===== src/rtl/song_sequencer.sv =====
// Song ROM walker: fetches one entry at a time, holds its note for its duration in beats.
// Optional SONG_LOOP_EN: restart the selected song at end instead of stopping in END.
module song_sequencer #(
  parameter int ADDR_W    = 7,
  parameter int NUM_SONGS = 2,
  parameter int SEL_W     = 1,
  parameter int NOTE_W    = 6,
  parameter int DUR_W     = 6,
  parameter int DATA_W    = 16
) (
  input  logic              clk,
  input  logic              reset_n,
  input  logic              play,
  input  logic [SEL_W-1:0]  song_sel,
  input  logic              beat,
  output logic [ADDR_W-1:0] rom_addr,
  input  logic [DATA_W-1:0] rom_data,
  output logic [NOTE_W-1:0] note,
  output logic              new_note,
  output logic              busy,
  output logic              song_done
);

  localparam int SEG_LOG2 = ADDR_W - $clog2(NUM_SONGS);
  localparam logic [ADDR_W-1:0] SEG_MASK = ADDR_W'((1 << SEG_LOG2) - 1);

  typedef enum logic [2:0] {S_IDLE, S_FETCH, S_LOAD, S_HOLD, S_END} state_t;

  state_t            state_reg, state_next;
  logic [ADDR_W-1:0] base_reg, base_next;
  logic [DUR_W-1:0]  cnt_reg, cnt_next;
  logic [ADDR_W-1:0] rom_addr_next;
  logic [NOTE_W-1:0] note_next;
  logic              new_note_next, song_done_next, busy_next;
  logic              end_song;

  logic [NOTE_W-1:0] entry_note;
  logic [DUR_W-1:0]  entry_dur;
  logic [ADDR_W-1:0] sel_base;
  logic [ADDR_W-1:0] seg_last;
  logic              unused_rom_parity;

  assign entry_note = rom_data[DATA_W-2 -: NOTE_W];
  assign entry_dur  = rom_data[DATA_W-2-NOTE_W -: DUR_W];
  // Segments are power-of-two aligned, so the last address is the base with the low bits set.
  assign sel_base   = ADDR_W'(song_sel) << SEG_LOG2;
  assign seg_last   = base_reg | SEG_MASK;
  assign unused_rom_parity = ^rom_data;

  always_ff @(posedge clk or negedge reset_n) begin
    if (!reset_n) begin
      state_reg <= S_IDLE;
      base_reg  <= '0;
      cnt_reg   <= '0;
      rom_addr  <= '0;
      note      <= '0;
      new_note  <= 1'b0;
      busy      <= 1'b0;
      song_done <= 1'b0;
    end else begin
      state_reg <= state_next;
      base_reg  <= base_next;
      cnt_reg   <= cnt_next;
      rom_addr  <= rom_addr_next;
      note      <= note_next;
      new_note  <= new_note_next;
      busy      <= busy_next;
      song_done <= song_done_next;
    end
  end

  always_comb begin
    state_next     = state_reg;
    base_next      = base_reg;
    cnt_next       = cnt_reg;
    rom_addr_next  = rom_addr;
    note_next      = note;
    new_note_next  = 1'b0;
    song_done_next = 1'b0;
    end_song       = 1'b0;

    // Dropping play aborts from anywhere, ahead of beats and end conditions.
    if (state_reg != S_IDLE && !play) begin
      state_next = S_IDLE;
      note_next  = '0;
    end else begin
      case (state_reg)
        S_IDLE: begin
          if (play) begin
            base_next     = sel_base;
            rom_addr_next = sel_base;
            state_next    = S_FETCH;
          end
        end
        S_FETCH: state_next = S_LOAD;
        S_LOAD: begin
          if (entry_dur == '0) begin
            end_song = 1'b1;
          end else begin
            note_next     = entry_note;
            new_note_next = 1'b1;
            cnt_next      = entry_dur;
            state_next    = S_HOLD;
          end
        end
        S_HOLD: begin
          if (beat) begin
            if (cnt_reg == DUR_W'(1)) begin
              if (rom_addr == seg_last) begin
                end_song = 1'b1;
              end else begin
                rom_addr_next = rom_addr + ADDR_W'(1);
                state_next    = S_FETCH;
              end
            end else begin
              cnt_next = cnt_reg - DUR_W'(1);
            end
          end
        end
        S_END: state_next = S_END;
        default: state_next = S_IDLE;
      endcase

      if (end_song) begin
        song_done_next = 1'b1;
        note_next      = '0;
`ifdef SONG_LOOP_EN
        rom_addr_next  = base_reg;
        state_next     = S_FETCH;
`else
        state_next     = S_END;
`endif
      end
    end

    busy_next = (state_next != S_IDLE);
  end

endmodule


===== config.mk =====
export PLATFORM = asap7
export DESIGN_NAME = song_sequencer
export DESIGN_NICKNAME = d
export VERILOG_FILES = /design/src/rtl/song_sequencer.sv
export SDC_FILE = /design/constraint.sdc
export NUM_CORES = 1
export LEC_CHECK = 0
export ABC_AREA = 1
export BUFFER_PORTS_ARGS = -buffer_cell BUFx2_ASAP7_75t_R
export CORE_MARGIN = 1.2
export CORE_UTILIZATION = 55
export CORNER = BC
export CTS_CLUSTER_SIZE = 24
export DETAILED_ROUTE_END_ITERATION = 10
export PLACE_DENSITY = 0.8
export SYNTH_ARGS = -nofsm -noshare
export SYNTH_HDL_FRONTEND = slang
export SYNTH_SLANG_ARGS = --single-unit

===== constraint.sdc =====
# times in ps, capacitances in fF
create_clock -name clk -period 221 [get_ports clk]
set_input_delay 11.05 -clock clk [delete_from_list [all_inputs] [get_ports clk]]
set_output_delay 11.05 -clock clk [all_outputs]
set_load 1 [all_outputs]

==> results of run 1 <==
## worst register-to-register path: stages, from the launching register on
cell	delay [ps]
DFFASRHQNx1	60
NAND2x1	20
NOR3x1	23
INVx1	15
AOI21x1	12
AOI21x1	36
NOR3x1	23
NOR2x1	10
## synth_stat cells, drive strengths merged
cell type	count	area [sq um]
AO21	11	0.962
OA21	9	0.919
INV	32	1.46
NOR2	29	2.71
XOR2	3	0.481
TIEHI	1	0.0437
NAND3	5	0.933
AOI21	14	1.63
OAI21	9	1.05
OA22	1	0.146
AND2	12	1.05
AND3	8	0.700
XNOR2	1	0.160
DFFASRHQN	26	9.86
BUF	5	0.583
NOR3	9	1.44
NAND2	27	2.54
## stage by stage
stage / hold WS [ps] / utilization [%] / worst slack [ps]
floorplan: -5.85 / - / 23.9
global placement: 26.7 / 67.3 / 13.2
detailed placement: 27.3 / 67.3 / 10.1
CTS: 0.100 / 70.0 / 7.21
global route: 0.00121 / 71.1 / 4.04
finish: 0.776 / 71.1 / 13.0
## how the worst min path moves through the flow
stage,startpoint,to,cells past startpoint
detailed placement,reset_n,note[2]$_DFFE_PN0P_,1
CTS,rom_data[3],cnt_reg[0]$_DFFE_PN0P_,3
floorplan,reset_n,base_reg[6]$_DFFE_PN0P_,0
finish,play,new_note$_DFF_PN0_,3
global placement,reset_n,note[2]$_DFFE_PN0P_,1
global route,rom_data[4],cnt_reg[1]$_DFFE_PN0P_,3
## timing repair
item / CTS / global route
hold buffers: 12 / 1
setup endpoints to repair: 0 / 1
setup buffers: 0 / 5
endpoints found under the hold margin: 34 / 1
## area by class of cell
cell class,count,area (sq um),area share (%)
inverter,32,1.46,4.39
multi-input combinational,138,14.7,44.4
timing repair buffer,55,4.16,12.5
clock buffer,4,0.394,1.19
tap,50,1.46,4.39
sequential,26,9.86,29.7
tie,26,1.14,3.43
## layer usage
metal	routed length [um]	vias up	global-route usage (%)	part of all wire, %
M1	-	765	-	-
M2	174	994	14.8	38
M3	227	90	13.4	50
M4	33	24	1.72	7.3
M5	19	0	2.43	4.2
M6	0	0	0	0
M7	0	-	0	0
## cell families after synthesis
| group | after synthesis | synth area share (%) |
|---|---|---|
| buffers and inverters | 37 | 7.65 |
| xor gates and xnor gates | 4 | 2.41 |
| other | 1 | 0.164 |
| AOI/OAI and AO/OA | 44 | 17.7 |
| DFF | 26 | 37.0 |
| and+or+nand+nor | 90 | 35.2 |
## power breakdown
part	internal, uW	leakage, uW	switching [uW]	total, uW
sequential	292	0.00297	88.9	381
combinational	333	0.0132	403	736
clock	39.1	0.000283	53.6	92.7
==> results.ini, run 1 <==
[worst_setup_path]
timing.rr.start=cnt_reg[1]$_DFFE_PN0P_
worstPathArrival_ps=235
r2r_end=rom_addr[1]$_DFFE_PN0P_
path_cells=NAND2x1 > NOR3x1 > INVx1 > AOI21x1 > AOI21x1 > NOR3x1 > NOR2x1
startpoint_type=register
path_delay_family=simple AND/OR/NAND/NOR gates
end_kind=register
worst-path-buf-inv=1
slowest_delay_ps=60
worstSetupEndpoint=rom_addr[1]$_DFFE_PN0P_
cp.depth=7
cp_slowest_cell=DFFASRHQNx1
r2r_cells=7
rrSetupSlack_ps=13
crit_fanout=7
cp.required_ps=248
critical_path_class=register to register
crit_start=cnt_reg[1]$_DFFE_PN0P_

[timing]
rsz0062_at_grt=no
fmax_mhz=4810
relSlewSlack_pct=72.2
worst_pin_slew_ps=88.9
hold_viol=0
finalSetupTns_ps=0
fin_crit_ps=208
fin_skew_ps=3.37
setup_violations=0
timing.final.crit_share_pct=94.1
maxSlewViolCount=0

[routing]
dr.pass1.iters=3
wire_per_inst_um=1.37
routed_wl_um=455
num_vias=1873
via_per_inst=5.66
final_antenna_net_count=0
dr.first_iter.drc_count=9
drc=0

[die]
die_width_um=9.36
start_util_pct=57.2
fp.dieH_um=9.36
die_area_sq_um=87.7
fp-row-count=25
core_sq_um=46.7
io_pins=37

[grt]
grt_pass1_wl_um=766
grt_max_degree=27
grt_pass1_vias=1775
grt_overflow_total=0
grt_use_total_pct=6.66

[placed_design]
place.gp.congestion=0.516
place_inst=309
dpl_cell_area_sq_um=31.4
hpwl_um=344
port_buffers=32

[synthesis]
netlist_area_sq_um=26.7
yosys_warnings=1
synth_area_per_cell_sq_um=0.132
synth_cell_type_count=23
ys_seq_area_share_pct=37.0
ys_ff_latch=26
synthCells=202

[pwr]
ir_drop_mv=6.45
total_leakage_power_uw=0.0165
power_density_nw_per_um2=36500
power_uw=1210

[cts]
cts_tree=done
cts_root_buffer=BUFx2
clkTransAtPathRegs_ps=32
htreeDepth=1
post_cts_resized=0
clock_latency_ps=37
clockBufferDepth=2
cts_buffers=3
cts.sinks=26

[finish]
area.growth.synth_to_final_pct=24.4
fillers=264
drive_above_1_share_pct=33.8
largest_register_ffs=7
nNetsFinal=303
stdcell_count=331
final_area_sq_um=33.2
antenna-diode-count=0
final_common_cell=BUFx2
final_cell_mix=BUFx2, INVx1, NOR2x1, DFFASRHQNx1, TIEHIx1

[run_status]
status=completed

[job]
cap_violations=0

[min_path]
hold_class=input pin to register

(Power assumes the default switching activity.)
==> inputs of run 2 (changes only) <==
- CORE_UTILIZATION: 55 -> 56
- PLACE_DENSITY: 0.8 -> 0.81
==> run 2 against run 1 <==
Fmax up 0.90%. Highest routed layer unchanged. Register-to-register slack better by 2 ps. Final area down 0.48%. Die area down 1.3%. Critical path type unchanged. Via count down 0.75%.
==> results.ini, run 2 (synthesized netlist as in run 1, its figures left out) <==
[grt]
grt_pass1_vias=1785
grt_overflow_total=0
m4_usage_pct=1.35
grt_pass1_wl_um=772
gr-usage-m2_pct=15.0
use_m3_pct=14.0
grt-busiest-layer=M2
grt_max_degree=27
grt_use_total_pct=6.74

[cts]
clock_latency_ps=38
cts.sinks=26
cts_buffers=3
clkTransAtPathRegs_ps=33
cts_setup_buffers=0
htreeDepth=1
cts_root_buffer=BUFx2
clockBufferDepth=2
cts_tree=done

[worst_setup_path]
crit_start=cnt_reg[2]$_DFFE_PN0P_
slowest_delay_ps=59
critical_path_class=register to register
path_cells=NAND2x1 > NOR3x1 > INVx1 > AOI21x1 > AOI21x1 > NOR3x1 > NOR2x1
crit_fanout=7
cp_slowest_cell=DFFASRHQNx1
cp.required_ps=248
rrSetupSlack_ps=15
end_kind=register
timing.rr.start=cnt_reg[2]$_DFFE_PN0P_
startpoint_type=register
worstPathArrival_ps=233
r2r_cells=7
r2r_end=rom_addr[1]$_DFFE_PN0P_
worstSetupEndpoint=rom_addr[1]$_DFFE_PN0P_

[timing]
timing.final.crit_share_pct=93.3
fin_skew_ps=4.35
hold_viol=0
setup_violations=0
fin_crit_ps=206
relSlewSlack_pct=73.7
fin_ws_ps=14.9
fmax_mhz=4850
finalSetupTns_ps=0
rsz0062_at_grt=no
worst_pin_slew_ps=84.3
maxSlewViolCount=0

[pwr]
ir_drop_mv=6.82
total_leakage_power_uw=0.0162
power_density_nw_per_um2=35800

[placed_design]
place_inst=310
post-place-ws_ps=19.1
place.gp.congestion=0.515
port_buffers=32
hpwl_um=344

[finish]
stdcell_count=331
area.growth.synth_to_final_pct=23.8
antenna-diode-count=0
final_common_cell=BUFx2
final_cell_mix=BUFx2, INVx1, NOR2x1, DFFASRHQNx1, TIEHIx1
drive_above_1_share_pct=33.8
nNetsFinal=303
final_util_pct=71.3
largest_register_ffs=7

[run_status]
status=completed

[die]
die_width_um=9.30
fp-row-count=25
core_sq_um=46.3
fp.dieH_um=9.30
die_area_sq_um=86.5
start_util_pct=57.6
io_pins=37

[routing]
dr.first_iter.drc_count=29
dr.pass1.iters=2
via_per_inst=5.62
routed_wl_um=459
num_vias=1859
final_antenna_net_count=0
drc=0
wire_per_inst_um=1.39

[min_path]
hold_class=input pin to register
hold_depth=4

[job]
cap_violations=0

-- run 2: cell count changes in the layout (fill, tap and decap cells not counted), sizes merged --
cell / before / now
INV: 32 / 33
BUF: 59 / 58
-- run 2: area by class of cell --
type | count | area [sq um]
Clock buffer | 3 | 0.219
Clock inverter | 1 | 0.0729
Fill cell | 267 | 13.3
Inverter | 32 | 1.46
Multi-Input combinational cell | 138 | 14.7
Sequential cell | 26 | 9.86
Tap cell | 50 | 1.46
Tie cell | 26 | 1.14
Timing Repair Buffer | 55 | 4.10
-- run 2: worst min-delay path by stage --
stage / start / end / slack (ps)
global placement: reset_n / rom_addr[2]$_DFFE_PN0P_ / 26
finish: rom_data[6] / cnt_reg[3]$_DFFE_PN0P_ / 1
detailed placement: reset_n / rom_addr[2]$_DFFE_PN0P_ / 26
floorplan: reset_n / base_reg[6]$_DFFE_PN0P_ / -6
CTS: rom_data[3] / cnt_reg[0]$_DFFE_PN0P_ / 0.3
global route: rom_data[6] / cnt_reg[3]$_DFFE_PN0P_ / 1
-- run 2: per-layer routing --
metal,wire length [um],vias up
M1,-,765
M2,174,994
M3,238,76
M4,26,24
M5,19,0
M6,0,0
M7,0,-
-- run 2: metrics by stage --
stage / power (uW) / cell area [sq um] / hold slack, ps
4_1_cts: 1190 / 33.0 / 0.324
5_1_grt: 1230 / 33.0 / 1.45
3_5_place_dp: 1100 / 31.5 / 26.4
3_3_place_gp: 1090 / 31.5 / 25.9
2_1_floorplan: 977 / 27.8 / -5.85
6_report: 1180 / 33.0 / 1.30
-- run 2: where the power goes --
| group | leakage [uW] | switching, uW | internal [uW] | total [uW] |
|---|---|---|---|---|
| registers | 0.00297 | 90.7 | 292 | 383 |
| clock network | 0.000179 | 56.2 | 21.4 | 77.7 |
| logic | 0.0130 | 398 | 325 | 723 |
| total | 0.0162 | 545 | 639 | 1180 |
-- run 2: what timing repair did --
item	4_1_cts	5_1_grt
gates resized for setup	0	0
hold buffers	16	1
endpoints found under the hold margin	38	1
-- run 2: critical path: cells and delay by family, from the launching register on --
kind,cells,cell delay (ps)
simple gates,4,73
compound gates,2,48
buf+inv,1,14
flops,1,59
==> inputs of run 3 (changes only) <==
- CORE_UTILIZATION: 56 -> 45
- PLACE_DENSITY: 0.81 -> 0.68
==> run 3 against run 2 <==
Worst hold slack worse by 0.82 ps. Setup slack worse by 3.1 ps. Core utilization is 11 points lower. Combinational power is 1% higher. Non-clock buffer count is 3 higher. Sequential power hardly changed. First-iteration DRC count is 17% higher. Via count is 0.59% higher. Clock power is 2% higher. Register-to-register slack worse by 3 ps. Die area is 18% higher. Routed wire length is 1.1% higher. Critical path type unchanged. Largest power group unchanged.
==> results.ini, run 3 (synthesized netlist as in run 1, its figures left out) <==
[run_status]
status=completed

[timing]
fin_ws_ps=11.8
whs_ps=0.480
fmax_mhz=4780
hold_viol=0
worst_pin_slew_ps=86.0
relSlewSlack_pct=73.1
timing.final.crit_share_pct=94.7
setup_violations=0
maxSlewViolCount=0
finalSetupTns_ps=0
rsz0062_at_grt=no
fin_crit_ps=209
fin_skew_ps=4.31

[placed_design]
port_buffers=32
dpl_cell_area_sq_um=31.9
post-place-ws_ps=18.5
hpwl_um=353
place.gp.congestion=0.525

[finish]
final_cell_mix=BUFx2, INVx1, NOR2x1, DFFASRHQNx1, TIEHIx1
fillers=347
nNetsFinal=306
largest_register_ffs=7
antenna-diode-count=0
multi_input_area_sq_um=14.7
drive_above_1_share_pct=34.5
final_common_cell=BUFx2
final_area_sq_um=33.4
area.growth.synth_to_final_pct=25.3
seq_area_sq_um=9.86

[grt]
grt_pass1_wl_um=792
grt_pass1_vias=1825
gr-usage-m2_pct=14.2
grt_max_degree=27
use_m3_pct=11.1
m4_usage_pct=1.53
grt_overflow_total=0
grt_use_total_pct=5.97
grt-busiest-layer=M2

[cts]
clock_latency_ps=39
cts_tree=done
htreeDepth=1
clkTransAtPathRegs_ps=35
cts_root_buffer=BUFx2
cts.sinks=26
clockBufferDepth=2
cts_buffers=3
post_cts_resized=0

[routing]
routed_wl_um=464
drc=0
final_antenna_net_count=0
dr.first_iter.drc_count=34
dr.pass1.iters=3
num_vias=1870
via_per_inst=5.53
wire_per_inst_um=1.37

[die]
die_width_um=10.1
start_util_pct=48.0
core_sq_um=55.5
fp.dieH_um=10.1
fp-row-count=27
die_area_sq_um=102
io_pins=37

[worst_setup_path]
crit_fanout=7
critical_path_class=register to register
cp.required_ps=246
end_kind=register
worstPathArrival_ps=234
startpoint_type=register

[pwr]
total_leakage_power_uw=0.0165
ir_drop_mv=6.18
power_density_nw_per_um2=35600

[job]
cap_violations=0

[min_path]
hold_class=input pin to register

run 3: changes by cell type in the layout (fill, tap and decap cells not counted):
cell,delta
BUFx3,+3
run 3: final cells by class:
cell class | count | share of cell area, %
inverter | 32 | 4.36
multi-input combinational | 138 | 44.1
tap | 54 | 4.71
clock buffer | 3 | 0.655
clock inverter | 1 | 0.218
tie | 26 | 3.40
timing repair buffer | 58 | 13.1
sequential | 26 | 29.5
run 3: path summary, 6_finish.rpt:
path                       slack, ps  depth (start not counted)                 endpoint                    from
hold reg to reg                   56                          2   cnt_reg[5]$_DFFE_PN0P_  cnt_reg[5]$_DFFE_PN0P_
min in group asynchronous          2                          3      note[5]$_DFFE_PN0P_                 reset_n
setup / recovery                  12                          7  rom_addr[1]$_DFFE_PN0P_  state_reg[1]$_DFF_PN0_
max in group asynchronous        195                          3  rom_addr[3]$_DFFE_PN0P_                 reset_n
setup reg to reg                  12                          7  rom_addr[1]$_DFFE_PN0P_  state_reg[1]$_DFF_PN0_
hold / removal                   0.5                          5       new_note$_DFF_PN0_             rom_data[5]
run 3: power breakdown:
| group | internal [uW] | switching, uW |
|---|---|---|
| logic | 330 | 400 |
| clock network | 21.5 | 57.7 |
| registers | 292 | 87.4 |
run 3: metal layers:
layer  vias up  wire, um
M1         771         -
M2        1014       190
M3          60       223
M4          25        25
M5           0        25
M6           0         0
M7           -         0
run 3: critical path: stages, from the launching register on:
cell,delay (ps)
DFFASRHQNx1,60
NOR2x2,20
NAND2x2,16
INVx3,13
BUFx3,20
AOI21x1,35
NOR3x1,19
NOR2x1,10
run 3: timing repair:
action,CTS,global route
endpoints found under the hold margin,37,1
hold buffers,16,1
setup buffers,0,0
run 3: through the flow:
stage	cells	utilization, %	total power, uW
2_1_floorplan	227	-	977
3_3_place_gp	317	57.4	1100
3_5_place_dp	317	57.4	1110
4_1_cts	337	60.0	1200
5_1_grt	338	60.2	1240
6_report	338	60.2	1190
